### src/rtl/serial_adder.sv
// Bit-serial WIDTH-bit adder driving one full_adder cell, LSB first, carry registered between bits.
// Latency WIDTH+1 cycles start-to-done; start is ignored while busy, accepted back-to-back from DONE.
module full_adder (
  input  logic a,
  input  logic b,
  input  logic cin,
  output logic s,
  output logic cout
);
  assign s    = a ^ b ^ cin;
  assign cout = (a & b) | (a & cin) | (b & cin);
endmodule

module serial_adder #(
  parameter int WIDTH = 8
) (
  input  logic             clk,
  input  logic             reset_n,
  input  logic             start,
  input  logic [WIDTH-1:0] a,
  input  logic [WIDTH-1:0] b,
  input  logic             cin,
  output logic             busy,
  output logic             done,
  output logic [WIDTH-1:0] sum,
  output logic             cout
);
  localparam int CW = (WIDTH > 1) ? $clog2(WIDTH) : 1;

  typedef enum logic [1:0] {IDLE, ADD, DONE} state_t;

  state_t           state, state_nxt;
  logic [WIDTH-1:0] a_sh, b_sh, ps, ps_shift;
  logic [WIDTH-1:0] sum_q;
  logic             cout_q;
  logic             carry;
  logic [CW-1:0]    cnt;
  logic             fa_s, fa_co;
  logic             accept, last;

  full_adder u_fa (
    .a    (a_sh[0]),
    .b    (b_sh[0]),
    .cin  (carry),
    .s    (fa_s),
    .cout (fa_co)
  );

  // Sum bits enter from the MSB so bit 0 lands at index 0 after WIDTH shifts.
  generate
    if (WIDTH == 1) begin : g_ps1
      assign ps_shift = fa_s;
    end else begin : g_psn
      assign ps_shift = {fa_s, ps[WIDTH-1:1]};
    end
  endgenerate

  assign accept = start && (state != ADD);
  assign last   = (cnt == CW'(WIDTH - 1));

  always_comb begin
    state_nxt = state;
    case (state)
      IDLE:    if (accept) state_nxt = ADD;
      ADD:     if (last)   state_nxt = DONE;
      DONE:    state_nxt = accept ? ADD : IDLE;
      default: state_nxt = IDLE;
    endcase
  end

  always_ff @(posedge clk or negedge reset_n) begin
    if (!reset_n) begin
      state  <= IDLE;
      a_sh   <= '0;
      b_sh   <= '0;
      ps     <= '0;
      carry  <= 1'b0;
      cnt    <= '0;
      sum_q  <= '0;
      cout_q <= 1'b0;
    end else begin
      state <= state_nxt;
      if (accept) begin
        a_sh  <= a;
        b_sh  <= b;
        carry <= cin;
        cnt   <= '0;
        ps    <= '0;
      end else if (state == ADD) begin
        a_sh  <= a_sh >> 1;
        b_sh  <= b_sh >> 1;
        carry <= fa_co;
        ps    <= ps_shift;
        cnt   <= cnt + CW'(1);
        if (last) begin
          sum_q  <= ps_shift;
          cout_q <= fa_co;
        end
      end
    end
  end

  assign busy = (state == ADD);
  assign done = (state == DONE);
  assign sum  = sum_q;
  assign cout = cout_q;
endmodule
### config.mk
export PLATFORM = ihp-sg13g2
export DESIGN_NAME = serial_adder
export DESIGN_NICKNAME = d
export VERILOG_FILES = /design/src/rtl/serial_adder.sv
export SDC_FILE = /design/constraint.sdc
export NUM_CORES = 1
export LEC_CHECK = 0
export BUFFER_PORTS_ARGS = -buffer_cell sg13g2_buf_2
export CAP_MARGIN = 30
export CORE_MARGIN = 20
export CORE_UTILIZATION = 50
export DETAILED_ROUTE_END_ITERATION = 12
export GPL_ROUTABILITY_DRIVEN = 0
export GPL_TIMING_DRIVEN = 0
export PLACE_DENSITY = 0.77
export SLEW_MARGIN = 0
export SYNTH_ARGS = -nofsm -noshare
export SYNTH_HDL_FRONTEND = slang
export SYNTH_SLANG_ARGS = --single-unit
### constraint.sdc
create_clock -name clk -period 0.8 [get_ports clk]
set_input_delay 0.16 -clock clk [delete_from_list [all_inputs] [get_ports clk]]
set_output_delay 0.16 -clock clk [all_outputs]
set_load 0.05 [all_outputs]
### ihp-sg13g2_excerpts/config.mk
# Some lines of ihp-sg13g2/config.mk
# A value set with ?= is a default, which the design's own settings replace.
export DONT_USE_CELLS += \
sg13g2_lgcp_1 \
sg13g2_sighold \
sg13g2_slgcp_1 \
sg13g2_dfrbp_2
export IO_PLACER_V ?= Metal2
export IO_PLACER_H ?= Metal3
export MIN_ROUTING_LAYER    ?= Metal2
export MAX_ROUTING_LAYER    ?= Metal5
### ihp-sg13g2_excerpts/tech.lef
# Some lines of ihp-sg13g2/lef/sg13g2_tech.lef
LAYER Metal2
  TYPE ROUTING ;
  DIRECTION VERTICAL ;
  PITCH 0.48 ;
  WIDTH 0.20 ;
END Metal2
LAYER Metal3
  TYPE ROUTING ;
  DIRECTION HORIZONTAL ;
  PITCH 0.42 ;
  WIDTH 0.20 ;
END Metal3
LAYER Metal4
  TYPE ROUTING ;
  DIRECTION VERTICAL ;
  PITCH 0.48 ;
  WIDTH 0.20 ;
END Metal4
LAYER Metal5
  TYPE ROUTING ;
  DIRECTION HORIZONTAL ;
  PITCH 0.42 ;
  WIDTH 0.20 ;
END Metal5
# Some lines of ihp-sg13g2/lef/sg13g2_stdcell.lef
SITE CoreSite
  CLASS CORE ;
  SIZE 0.48 BY 3.78 ;
END CoreSite
### ihp-sg13g2_excerpts/setRC.tcl
# Some lines of ihp-sg13g2/setRC.tcl
# kohm/um and pF/um, for estimates until the routed wires are extracted.
set_layer_rc -layer Metal2 -resistance 2.53519E-03 -capacitance 1.69121E-04
set_layer_rc -layer Metal3 -resistance 1.54329E-03 -capacitance 1.82832E-04
set_layer_rc -layer Metal4 -resistance 6.31424E-04 -capacitance 1.66454E-04
set_layer_rc -layer Metal5 -resistance 6.84051E-04 -capacitance 8.57431E-05
set_wire_rc -signal -resistance 2.07259E-03 -capacitance 1.73072E-04
set_wire_rc -clock -resistance 2.48603E-03 -capacitance 1.44812E-04
### ihp-sg13g2_excerpts/cells.lib
/* Parts of the Liberty data used for synthesis and timing (excerpt, values as in the source).
   Cells: for some kinds of gate, the type with the most total area after synthesis (run 1). It also
   covers part of the worst setup path after synthesis (run 1). Some of that path's arcs have their
   delay table, in full. Other cells, attributes and tables are omitted. */
/* ihp-sg13g2/lib/sg13g2_stdcell_typ_1p20V_25C.lib */
library (sg13g2_stdcell_typ_1p20V_25C) {
  delay_model : table_lookup;
  capacitive_load_unit (1,pf);
  leakage_power_unit : "1pW";
  time_unit : "1ns";
  voltage_unit : "1V";
  input_threshold_pct_fall : 50;
  input_threshold_pct_rise : 50;
  nom_temperature : 25;
  nom_voltage : 1.2;
  output_threshold_pct_fall : 50;
  output_threshold_pct_rise : 50;
  slew_lower_threshold_pct_fall : 20;
  slew_lower_threshold_pct_rise : 20;
  slew_upper_threshold_pct_fall : 80;
  slew_upper_threshold_pct_rise : 80;
  operating_conditions (sg13g2_stdcell_typ_1p20V_25C) {
    process : 1;
    temperature : 25;
    voltage : 1.2;
  }
  lu_table_template (TIMING_DELAY_7x7ds1) {
    variable_1 : input_net_transition;
    variable_2 : total_output_net_capacitance;
  }
  cell (sg13g2_dfrbpq_1) {
    area : 48.9888;
    cell_leakage_power : 510.516;
    pin (Q) {
      direction : "output";
      function : "IQ";
      timing () {
        related_pin : "CLK";
        timing_sense : non_unate;
        timing_type : rising_edge;
        cell_fall (TIMING_DELAY_7x7ds1) {
          index_1 ("0.0186, 0.0966, 0.174, 0.3294, 0.6408, 1.263, 2.5074");
          index_2 ("0.001, 0.0234, 0.039, 0.0648, 0.108, 0.18, 0.3");
          values ( \
            "0.154285, 0.209118, 0.243731, 0.300859, 0.396453, 0.555453, 0.820278", \
            "0.191894, 0.246853, 0.281603, 0.338701, 0.434144, 0.593605, 0.857955", \
            "0.217177, 0.272107, 0.306819, 0.363899, 0.459339, 0.618299, 0.883161", \
            "0.253708, 0.308658, 0.343414, 0.400468, 0.495945, 0.654813, 0.919667", \
            "0.304544, 0.359502, 0.394272, 0.451322, 0.546755, 0.705678, 0.97054", \
            "0.373717, 0.428682, 0.463415, 0.520528, 0.615938, 0.774976, 1.03977", \
            "0.460282, 0.51517, 0.549932, 0.607023, 0.702482, 0.861511, 1.12629" \
          );
        }
      }
    }
    pin (CLK) {
      direction : "input";
      capacitance : 0.00276968;
    }
    pin (D) {
      direction : "input";
      capacitance : 0.00141962;
    }
    pin (RESET_B) {
      direction : "input";
      capacitance : 0.00508666;
    }
    ff (IQ,IQN) {
      clear : "RESET_B'";
      clocked_on : "CLK";
      next_state : "D";
    }
  }
  cell (sg13g2_inv_8) {
    area : 18.144;
    pin (Y) {
      direction : "output";
      function : "!(A)";
      timing () {
        related_pin : "A";
        timing_sense : negative_unate;
        timing_type : combinational;
        cell_rise (TIMING_DELAY_7x7ds1) {
          index_1 ("0.0186, 0.0966, 0.174, 0.3294, 0.6408, 1.263, 2.5074");
          index_2 ("0.001, 0.1872, 0.312, 0.5184, 0.864, 1.44, 2.4");
          values ( \
            "0.0163317, 0.0846279, 0.12808, 0.199868, 0.319812, 0.520044, 0.853016", \
            "0.0300496, 0.127015, 0.172225, 0.244338, 0.364367, 0.565383, 0.897713", \
            "0.0366033, 0.160663, 0.211124, 0.285928, 0.406703, 0.606652, 0.940107", \
            "0.0441293, 0.212411, 0.276005, 0.363332, 0.492021, 0.694798, 1.02802", \
            "0.0523154, 0.28743, 0.373348, 0.487656, 0.642536, 0.864862, 1.20697", \
            "0.0593359, 0.384414, 0.507394, 0.663035, 0.869787, 1.14378, 1.53119", \
            "0.062054, 0.504316, 0.679407, 0.904246, 1.1909, 1.56416, 2.05753" \
          );
        }
      }
    }
    pin (A) {
      direction : "input";
      capacitance : 0.0224507;
    }
  }
  cell (sg13g2_mux2_1) {
    area : 18.144;
    cell_leakage_power : 246.339;
    pin (X) {
      direction : "output";
      function : "(!S*A0)+(S*A1)";
    }
    pin (A0) {
      direction : "input";
      capacitance : 0.00278055;
    }
    pin (A1) {
      direction : "input";
      capacitance : 0.00288461;
    }
    pin (S) {
      direction : "input";
      capacitance : 0.00505031;
    }
  }
  cell (sg13g2_nand2_1) {
    area : 7.2576;
    cell_leakage_power : 81.2456;
    pin (Y) {
      direction : "output";
      function : "!(A*B)";
    }
    pin (A) {
      direction : "input";
      capacitance : 0.00288593;
    }
    pin (B) {
      direction : "input";
      capacitance : 0.00297812;
    }
  }
  cell (sg13g2_o21ai_1) {
    area : 9.072;
    cell_leakage_power : 126.64;
    pin (Y) {
      direction : "output";
      function : "!((A1+A2)*B1)";
      timing () {
        related_pin : "A1";
        timing_sense : negative_unate;
        timing_type : combinational;
        cell_fall (TIMING_DELAY_7x7ds1) {
          index_1 ("0.0186, 0.0966, 0.174, 0.3294, 0.6408, 1.263, 2.5074");
          index_2 ("0.001, 0.0234, 0.039, 0.0648, 0.108, 0.18, 0.3");
          values ( \
            "0.0463427, 0.141384, 0.206096, 0.312835, 0.491527, 0.788969, 1.28459", \
            "0.0732122, 0.176555, 0.241735, 0.348663, 0.527427, 0.824863, 1.32033", \
            "0.089886, 0.206298, 0.274053, 0.382101, 0.560917, 0.858647, 1.35448", \
            "0.11147, 0.254549, 0.329951, 0.444608, 0.626838, 0.925009, 1.42063", \
            "0.137592, 0.328458, 0.419869, 0.550991, 0.749079, 1.05726, 1.55546", \
            "0.166737, 0.433131, 0.552685, 0.716619, 0.949946, 1.29328, 1.81636", \
            "0.199399, 0.565233, 0.732938, 0.954609, 1.25187, 1.66783, 2.264" \
          );
        }
      }
    }
    pin (A1) {
      direction : "input";
      capacitance : 0.00337155;
    }
    pin (A2) {
      direction : "input";
      capacitance : 0.0033406;
    }
    pin (B1) {
      direction : "input";
      capacitance : 0.00320963;
    }
  }
}
Use of the excerpt's cells after synthesis (run 1):

Instances and area
* dfrbpq_1: count 38, area of all instances 1861.6 sq um
* o21ai_1: count 27, area of all instances 244.9 sq um
* mux2_1: count 11, area of all instances 199.6 sq um
* nand2_1: count 23, area of all instances 166.9 sq um
* inv_8: count 1, area of all instances 18.1 sq um
* other types (16): count 66, area of all instances 627.8 sq um
* all cells: count 166, area of all instances 3119.0 sq um

Slew, load and delay along the worst setup path after synthesis (run 1):

Ideal clock, no wire load.

* path type: register to register
* launch clock arrival: 0.0000 ns

Arc by arc
* dfrbpq_1: pins CLK->Q, transitions rise->fall, input slew 0.0000 ns, fanout 2, load capacitance 0.0044 pF, arc delay 0.1536 ns
* nand2b_2: pins A_N->Y, transitions fall->fall, input slew 0.0242 ns, fanout 1, load capacitance 0.0084 pF, arc delay 0.1038 ns
* buf_8: pins A->X, transitions fall->fall, input slew 0.0442 ns, fanout 10, load capacitance 0.0519 pF, arc delay 0.0933 ns
* inv_8: pins A->Y, transitions fall->rise, input slew 0.0355 ns, fanout 10, load capacitance 0.0323 pF, arc delay 0.0318 ns
* buf_1: pins A->X, transitions rise->rise, input slew 0.0270 ns, fanout 10, load capacitance 0.0802 pF, arc delay 0.2771 ns
* o21ai_1: pins A1->Y, transitions rise->fall, input slew 0.3327 ns, fanout 1, load capacitance 0.0014 pF, arc delay 0.1145 ns

* arrival: 0.7743 ns
* data required time: 0.6653 ns
* path slack: -0.1089 ns

==> impl_metrics.csv, run 1 <==
group,metric,value,unit
route,drt-metal2-wl,3.51,mm
final_layout,mostFrequentLayoutCell,"dfrbpq_1",
global_route,grt_max_degree,9,
clock_tree,clkTransAtPathRegs,0.04,ns
sta,final_hold_viol_count,0,
sta,min_period,1.01,ns
sta,worstMarginPinSlew,0.250,ns
worst_setup_path,worstPathRequired,0.64,ns
yosys,syn_area_per_cell,18.8,um^2
final_layout,final_nets,254,
worst_setup_path,worst_setup_path_end_kind,"output port",
worst_setup_path,worst-path-max-fanout,5,
clock_tree,root_buffer,"buf_4",
clock_tree,clock_path_buffers,2,
route,drtPass1Iterations,4,
min_path,min-delay-path-class,"input pin to register",
route,vias,1427,
global_route,grt_overflow_total,0,
outcome,outcome,"finished, violations left",
global_route,grt_pass1_vias,1510,
final_layout,fillers,276,
yosys,syn_inst,166,
sta,setup_viol,38,
yosys,syn-num-nets,186,
global_route,grt_pass1_wl,9.91,mm
yosys,synth_compound_area_frac,0.128,
worst_setup_path,cp_cell_sequence,"nand2b_2, buf_8, inv_8, buf_16, buf_16, buf_16",
clock_tree,cts_tree,"built",
final_layout,areaGrowthSynthToFinish,32.2,%
sta,fin_crit_sh,1.27,
place,place_area,3510,um^2
route,drtIter0Drc,114,
global_route,grtUsageTotal,0.0660,
outcome,violations,"negative setup slack",
clock_tree,clkLatencyLatePin,0.23,ns
sta,rsz0062_at_grt,"true",
yosys,yosysTopAreaCell,"dfrbpq_1",
final_layout,antenna_cells,0,
yosys,ys_ff_latch,38,
final_layout,drive_above_1_share,0.269,
floorplan,placementRows,20,
yosys,synthXorXnorAreaFrac,0.0140,
final_layout,regArea,1860,um^2
yosys,ys_types,21,
clock_tree,clock-sinks,38,
worst_setup_path,max_stage_delay,0.18,ns
route,drt_wl_total,6.25,mm
worst_setup_path,start_kind,"register",
route,wl_metal3,2.58,mm
floorplan,io_pins,31,
route,viasPerCell,6.10,
clock_tree,numCtsBuffers,9,
final_layout,multi_input_area,1140,um^2
floorplan,initial_utilization,0.524,
pwr,powerDensity,1920,nW/um^2
worst_setup_path,critPathMostFrequentCell,"buf_16",
yosys,synth-simple-area-share,0.158,
yosys,synth_top_area_share,0.597,
final_layout,mostFrequentLayoutCells,"38 x dfrbpq_1, 33 x buf_2, 27 x o21ai_1",
floorplan,design.die.area,14200,um^2
pwr,ir_worst_vdd,13.1,mV
worst_setup_path,arrival,0.85,ns
floorplan,die_h,119,um
worst_setup_path,critPathKind,"register to output port",
place,port_buffers,29,
sta,tns,-4.56,ns
floorplan,taps,0,
floorplan,die_w,119,um
worst_setup_path,slowest_stage,"dfrbpq_1",
route,route.detailed.drc,0,
sta,slew_headroom,0.900,
yosys,synth_comb_area_leader,"simple AND/OR/NAND/NOR gates",
floorplan,design.core.area,5950,um^2
pwr,leakagePower,0.149,uW
pwr,power,7900,uW
route,detail-route-antenna-nets,0,
yosys,ys_warn_count,1,
route,wl_per_cell,26.7,um
sta,skew,0.00382,ns
place,hpwl,4.28,mm
sta,maxSlewViolCount,0,
final_layout,fin_area,4120,um^2
yosys,synth_mux_area_frac,0.0640,
yosys,netlist_top_cells_area,"dfrbpq_1 60%, o21ai_1 7.9%, mux2_1 6.4%",
global_route,antenna_found_initial,0,
sta,worst_slack,-0.214,ns
clock_tree,htree_levels,3,
flow_run,cap_violations,0,
sta,fmax,0.986,GHz
yosys,ys_seq_area_frac,0.597,
clock_tree,ctsHoldBuffers,0,
route,wl_metal4,161,um
sta,drv_fanout,0,
yosys,synthesis.area,3120,um^2
## per-stage QoR
| stage | setup slack (ns) | hold WS, ns | utilization | std cells |
|---|---|---|---|---|
| after floorplan | -0.0325 | 0.257 | - | 166 |
| after global placement | -0.0901 | 0.266 | 0.569 | 195 |
| after detailed placement | -0.646 | 0.275 | 0.589 | 212 |
| after CTS | -0.218 | 0.105 | 0.676 | 229 |
| after global routing | -0.274 | 0.106 | 0.693 | 234 |
| final | -0.214 | 0.109 | 0.693 | 234 |
## worst paths after layout
kind	startpoint	end	slack (ns)	cells after the start
max in group asynchronous	reset_n	ps[5]	0.11	4
min reg2reg	a_sh[6]	a_sh[5]	0.29	2
max	state[1]	busy	-0.21	6
min	a[7]	a_sh[7]	0.11	3
min in group asynchronous	reset_n	b_sh[4]	0.27	2
max reg2reg	state[1]	cnt[1]	-0.19	7
## cell usage after synthesis (all sizes together)
| cell | number |
|---|---|
| inv | 3 |
| nor2 | 2 |
| dfrbpq | 38 |
| nand2b | 10 |
| nand2 | 24 |
| mux2 | 11 |
| xor2 | 2 |
| and3 | 1 |
| nand3b | 3 |
| nor2b | 15 |
| xnor2 | 1 |
| o21ai | 27 |
| nand3 | 2 |
| buf | 10 |
| a21oi | 17 |
## power breakdown
group,switching [uW],internal [uW],total (uW)
Clock,430,419,850
Combinational,1390,1680,3070
Sequential,318,3660,3970
Total,2140,5760,7900
## cells by family after synthesis
kind of cell / count (synthesis)
and+or+nand+nor: 57
xor gates and xnor gates: 3
AOI/OAI and AO/OA: 44
DFF: 38
buffers and inverters: 13
muxes: 11
## registers in the layout (all words and copies together) (netlist names)
register,count
b_sh,8
sum,8
cnt,3
state,2
a_sh,8
ps,7
carry,1
cout,1
## critical path, delay by kind of cell (launching register included)
family	cells	cell delay (ns)
buf+inv	5	0.33
flops	1	0.18
simple gates	1	0.12
## timing repair
| action | CTS | global route |
|---|---|---|
| pin swaps | 1 | 1 |
| hold endpoints to repair | 0 | 0 |
| setup endpoints to repair | 39 | 54 |
| setup buffers | 7 | 5 |
| resized for setup | 39 | 11 |
## final cells by class
class,count,share of cell area
Clock buffer,9,0.0317
Sequential cell,38,0.452
Multi-Input combinational cell,115,0.278
Inverter,3,0.00836
Buffer,9,0.0480
Timing Repair Buffer,58,0.180
Clock inverter,2,0.00264
## routing by layer
metal,up-vias,GRT usage,share of wire
Metal1,725,-,-
Metal2,669,0.179,0.56
Metal3,33,0.0963,0.41
Metal4,0,0,0.026
Metal5,-,0,0
No activity file was read; power rests on OpenSTA's default activity.
==> run 2: changes to the inputs <==
--- a/config.mk
+++ b/config.mk
@@ -7,7 +7,7 @@
 export LEC_CHECK = 0
 export BUFFER_PORTS_ARGS = -buffer_cell sg13g2_buf_2
 export CAP_MARGIN = 30
-export CORE_MARGIN = 20
+export CORE_MARGIN = 24
 export CORE_UTILIZATION = 50
 export DETAILED_ROUTE_END_ITERATION = 12
 export GPL_ROUTABILITY_DRIVEN = 0
@@ -16,4 +16,5 @@
 export SLEW_MARGIN = 0
 export SYNTH_ARGS = -nofsm -noshare
 export SYNTH_HDL_FRONTEND = slang
+export SYNTH_HIERARCHICAL = 1
 export SYNTH_SLANG_ARGS = --single-unit
==> run 2 against run 1 <==
Against the previous run:
- the flow still finishes with violations (negative setup slack)
- synthesized cell count rose by 0.60%
- total power rose by 4.3%
- combinational power rose by 9.1%
- cell area rose by 4.0%
- clock power rose by 8.2%
- clock skew rose by 0.0031 ns
- critical path type unchanged
- largest cell class unchanged
- largest power group unchanged
- highest routed layer unchanged
==> impl_metrics.csv, run 2 <==
group,metric,value,unit
route,vias,1455,
yosys,ys_ff_latch,38,
sta,min_period,1.00,ns
route,drt-metal2-wl,4.00,mm
worst_setup_path,worst-path-max-fanout,3,
final_layout,fillers,246,
route,viasPerCell,6.01,
global_route,grt_pass1_wl,9.96,mm
worst_setup_path,arrival,0.84,ns
yosys,synth_ff_type,"dfrbpq_1",
min_path,min-delay-path-class,"input pin to register",
pwr,leakagePower,0.145,uW
floorplan,die_w,127,um
worst_setup_path,start_kind,"register",
route,wl_metal3,2.64,mm
place,port_buffers,29,
pwr,ir_worst_vdd,28.5,mV
clock_tree,clkTransAtPathRegs,0.04,ns
clock_tree,ctsHoldBuffers,0,
global_route,grtUsageTotal,0.0585,
sta,fmax,0.996,GHz
clock_tree,clock_path_buffers,2,
sta,maxSlewViolCount,0,
clock_tree,cts_tree,"built",
sta,slew_headroom,0.899,
final_layout,mostFrequentLayoutCell,"dfrbpq_1",
final_layout,final_nets,257,
sta,drv_fanout,0,
final_layout,fin_cells,242,
floorplan,design.core.area,5950,um^2
clock_tree,clock-sinks,38,
place,placed_cells,213,
sta,rsz0062_at_grt,"true",
yosys,synthesis.area,3120,um^2
place,hpwl,4.50,mm
min_path,hold_depth,3,
yosys,yosysMostFrequentCell,"dfrbpq_1",
final_layout,mostFrequentLayoutCells,"36 x dfrbpq_1, 30 x buf_2, 26 x o21ai_1",
route,drt_wl_total,6.89,mm
sta,final_hold_viol_count,0,
yosys,ys_warn_count,4,
worst_setup_path,worstReg2RegStart,"state[1]",
sta,worstMarginPinSlew,0.254,ns
floorplan,die_h,127,um
clock_tree,htree_levels,3,
sta,worst_slack,-0.204,ns
route,wl_per_cell,28.5,um
yosys,ys_seq_area_frac,0.596,
final_layout,antenna_cells,0,
final_layout,areaGrowthSynthToFinish,37.3,%
global_route,antenna_found_initial,0,
worst_setup_path,r2r_slack,-0.20,ns
pwr,powerDensity,1920,nW/um^2
worst_setup_path,startpoint,"state[1]",
floorplan,io_pins,31,
floorplan,design.die.area,16100,um^2
yosys,syn-num-nets,187,
yosys,synth_common_cells,"38 x dfrbpq_1, 26 x o21ai_1, 25 x nand2_1",
worst_setup_path,reg2regPathDepth,9,
global_route,grt_max_degree,9,
global_route,grt_overflow_total,0,
route,wl_metal4,246,um
yosys,netlist_top_cells_area,"dfrbpq_1 60%, o21ai_1 7.5%, mux2_1 5.8%",
outcome,violations,"negative setup slack",
yosys,syn_area_per_cell,18.7,um^2
route,route.detailed.drc,0,
sta,fin_crit_sh,1.26,
yosys,syn_inst,167,
route,drtIter0Drc,154,
route,drtPass1Iterations,4,
clock_tree,numCtsBuffers,9,
clock_tree,root_buffer,"buf_4",
sta,tns,-5.54,ns
worst_setup_path,endpoint,"busy",
route,detail-route-antenna-nets,0,
worst_setup_path,r2r_end,"carry",
worst_setup_path,worstPathRequired,0.64,ns
clock_tree,clkLatencyLatePin,0.22,ns
outcome,outcome,"finished, violations left",
yosys,yosysTopAreaCell,"dfrbpq_1",
sta,setup_viol,37,
flow_run,cap_violations,0,
floorplan,taps,0,
yosys,ys_types,20,
sta,skew,0.00692,ns
worst_setup_path,critPathKind,"register to output port",
floorplan,initial_utilization,0.525,
floorplan,placementRows,20,
global_route,grt_pass1_vias,1439,
worst_setup_path,worst_setup_path_end_kind,"output port",
pwr,power,8240,uW
final_layout,drive_above_1_share,0.298,
yosys,synth_top_area_share,0.596,
run 2: area by class of cell:
| class | count | area, um^2 | share of cell area |
|---|---|---|---|
| flip-flops and latches | 38 | 1870 | 0.435 |
| multi-input cells | 116 | 1160 | 0.269 |
| repair buffers | 59 | 867 | 0.202 |
| plain buffers | 11 | 207 | 0.0482 |
| clock buffers | 14 | 167 | 0.0389 |
| inverters | 2 | 16.3 | 0.00381 |
| clock inverters | 2 | 10.9 | 0.00254 |
run 2: report_power, final:
part | switching, uW | internal (uW)
clock network | 430 | 490
registers | 311 | 3660
logic | 1510 | 1840
total | 2250 | 5990
run 2: routing by layer:
layer   track usage  vias up  part of all wire
Metal2        0.168      681              0.58
Metal3       0.0768       33              0.38
Metal5            0        -                 0
Metal1            -      741                 -
Metal4     0.000585        0             0.036
run 2: worst min path at each step:
| stage | start | end | slack, ns |
|---|---|---|---|
| floorplan | reset_n | a_sh[0] | 0.26 |
| global placement | b_sh[5] | b_sh[4] | 0.27 |
| detailed placement | a_sh[1] | a_sh[0] | 0.27 |
| CTS | b[7] | b_sh[7] | 0.10 |
| global route | b[7] | b_sh[7] | 0.1 |
| finish | b[7] | b_sh[7] | 0.11 |
run 2: critical path: stages, from the launching register on:
cell	delay, ns
dfrbpq_1	0.18
nand2b_2	0.13
inv_4	0.05
buf_8	0.07
buf_16	0.07
buf_16	0.06
buf_16	0.07
run 2: repair_timing:
item	4_1_cts	5_1_grt
setup buffers	11	2
gates resized for setup	36	19
setup endpoints to repair	34	38
pin swaps	6	14
run 2: logic make-up (layout without fill, tap and decap cells):
kind of cell | Yosys count | in the layout | share of synthesized area
flip-flops | 38 | 38 | 0.596
buffers and inverters | 13 | 88 | 0.0436
AND/OR/NAND/NOR | 59 | 59 | 0.161
multiplexers | 10 | 10 | 0.0581
AO/OA/AOI/OAI | 44 | 44 | 0.128
XOR/XNOR | 3 | 3 | 0.0139
run 2: per-stage QoR:
stage,hold WS [ns],util,area (um^2),setup WS (ns)
6_report,0.114,0.721,4290,-0.204
5_1_grt,0.0964,0.721,4290,-0.271
4_1_cts,0.104,0.691,4120,-0.207
3_5_place_dp,0.273,0.591,3520,-0.375
3_3_place_gp,0.265,0.570,3390,-0.103
2_1_floorplan,0.257,-,3130,-0.00988
==> run 3: changes to the inputs <==
--- a/config.mk
+++ b/config.mk
@@ -9,10 +9,12 @@
 export CAP_MARGIN = 30
 export CORE_MARGIN = 24
 export CORE_UTILIZATION = 50
+export CTS_BUF_LIST = sg13g2_buf_16
 export DETAILED_ROUTE_END_ITERATION = 12
 export GPL_ROUTABILITY_DRIVEN = 0
 export GPL_TIMING_DRIVEN = 0
 export PLACE_DENSITY = 0.77
+export REMOVE_ABC_BUFFERS = 1
 export SLEW_MARGIN = 0
 export SYNTH_ARGS = -nofsm -noshare
 export SYNTH_HDL_FRONTEND = slang
==> run 3 against run 2 <==
Against the previous run:
- the flow still finishes with violations (negative setup slack)
- die area unchanged
- via count is 7.1% lower
- clock power is 140% higher
- utilization is 1.4 points lower
- non-clock buffer count shrank 8
- critical path depth increased by 2
- register-to-register slack improved by 0.07 ns
==> impl_metrics.csv, run 3 (same netlist as run 2, synthesis figures left out) <==
group,metric,value,unit
outcome,outcome,"finished, violations left",
outcome,violations,"negative setup slack",
floorplan,die_w,127,um
route,dr.max_layer_used,"Metal4",
route,viasPerCell,5.90,
place,hpwl,4.04,mm
sta,final_hold_viol_count,0,
worst_setup_path,r2r_slack,-0.14,ns
pwr,p_int,6600,uW
pwr,combPwrFrac,0.293,
final_layout,areaGrowthSynthToFinish,34.6,%
clock_tree,root_buffer,"buf_16",
global_route,grt_max_degree,9,
pwr,swShare,0.251,
route,detail-route-antenna-nets,0,
sta,fin_crit_sh,1.17,
worst_setup_path,worst-path-max-fanout,8,
final_layout,antenna_cells,0,
route,wl_per_cell,26.1,um
route,vias,1351,
worst_setup_path,worstPathRequired,0.81,ns
final_layout,drive_above_1_share,0.301,
sta,whs,0.177,ns
clock_tree,numCtsBuffers,9,
global_route,antenna_found_initial,0,
worst_setup_path,worst_setup_path_end_kind,"register",
worst_setup_path,path_delay_family,"buffers and inverters",
sta,drv_fanout,0,
route,wl_metal3,2.58,mm
global_route,grt_overflow_total,0,
place,port_buffers,30,
floorplan,taps,0,
floorplan,placementRows,20,
clock_tree,clock-sinks,38,
sta,maxSlewViolCount,0,
final_layout,fillers,274,
clock_tree,clock_path_buffers,2,
route,drtPass1Iterations,4,
sta,worstMarginPinSlew,0.246,ns
worst_setup_path,start_kind,"register",
global_route,grt_pass1_vias,1436,
sta,min_period,0.935,ns
sta,setup_viol,30,
route,wl_metal4,67,um
min_path,min-delay-path-class,"input pin to register",
pwr,clock_power_share,0.256,
sta,skew,0.00327,ns
final_layout,mostFrequentLayoutCells,"39 x buf_2, 37 x dfrbpq_1, 26 x o21ai_1",
final_layout,fin_cells,229,
route,route.detailed.drc,0,
clock_tree,htree_levels,3,
route,drt_wl_total,5.97,mm
worst_setup_path,path_buf_inv,5,
sta,rsz0062_at_grt,"true",
final_layout,final_nets,249,
global_route,grtUsageTotal,0.0525,
floorplan,design.die.area,16100,um^2
flow_run,cap_violations,0,
worst_setup_path,arrival,0.94,ns
floorplan,io_pins,31,
floorplan,design.core.area,5950,um^2
pwr,power_frac_seq,0.451,
worst_setup_path,max_stage_delay,0.17,ns
sta,fmax,1.07,GHz
floorplan,die_h,127,um
sta,worst_slack,-0.135,ns
global_route,grt_pass1_wl,9.21,mm
pwr,leakagePower,0.146,uW
route,drt-metal2-wl,3.33,mm
sta,slew_headroom,0.902,
place,preCtsSetupSlack,-0.419,ns
pwr,powerDensity,2100,nW/um^2
worst_setup_path,critPathKind,"register to register",
pwr,ir_worst_vdd,17.1,mV
pwr,netSwitchingPower,2210,uW
floorplan,initial_utilization,0.525,
worst_setup_path,cp_cell_sequence,"nand2b_2, inv_4, buf_2, buf_16, buf_8, buf_8, nand2_1, o21ai_1",
clock_tree,clkTransAtPathRegs,0.02,ns
final_layout,mostFrequentLayoutCell,"buf_2",
clock_tree,cts_tree,"built",
worst_setup_path,slowest_stage,"dfrbpq_1",
worst_setup_path,critPathMostFrequentCell,"buf_8",
clock_tree,clkLatencyLatePin,0.16,ns
final_layout,final_util,0.707,
place,placed_cells,209,
route,drtIter0Drc,68,
## run 3: path summary, 6_finish.rpt
| check | startpoint | end | cells after the start |
|---|---|---|---|
| max reg2reg | state[1] | ps[1] | 8 |
| max in group asynchronous | reset_n | ps[6] | 4 |
| min reg2reg | a_sh[3] | a_sh[2] | 2 |
| min in group asynchronous | reset_n | sum[6] | 2 |
| max | state[1] | ps[1] | 8 |
| min | a[7] | a_sh[7] | 3 |
## run 3: power groups by stage
stage | clock network, uW | logic [uW] | registers (uW)
6_report | 2250 | 2580 | 3980
5_1_grt | 2340 | 2780 | 4050
4_1_cts | 2260 | 2230 | 3970
3_5_place_dp | 0 | 1870 | 3970
3_3_place_gp | 0 | 1680 | 3940
2_1_floorplan | 0 | 947 | 4250
## run 3: final cells by class
cell class	count	area, um^2	share of cell area
timing repair buffer	62	764	0.182
multi-input combinational	116	1140	0.272
sequential	38	1860	0.443
clock buffer	9	408	0.0971
inverter	2	16.3	0.00388
clock inverter	2	10.9	0.00259
## run 3: timing repair
item | 4_1_cts | 5_1_grt
hold buffers | 0 | 0
endpoints found under the setup margin | 52 | 36
pin swaps | 1 | 3
gates cloned | 0 | 0
gates resized for setup | 33 | 17
setup buffers | 6 | 5
## run 3: layer usage
metal,global-route usage,vias to the layer above
Metal1,-,714
Metal2,0.136,625
Metal3,0.0788,12
Metal4,0.00234,0
Metal5,0,-
## run 3: worst reg2reg max path, stage delays in order (launching register included)
cell and delay, ns:
dfrbpq_1 0.17, nand2b_2 0.13, inv_4 0.04, buf_2 0.09, buf_16 0.08, buf_8 0.07
buf_8 0.08, nand2_1 0.05, o21ai_1 0.07
## run 3: per-stage QoR
stage	setup TNS, ns	area [um^2]	total power, uW
finish	-2.02	4210	8810
floorplan	-2.94	3000	5190
global placement	-5.76	3280	5630
detailed placement	-12.47	3440	5840
global route	-3.22	4210	9170
CTS	-1.14	4050	8470
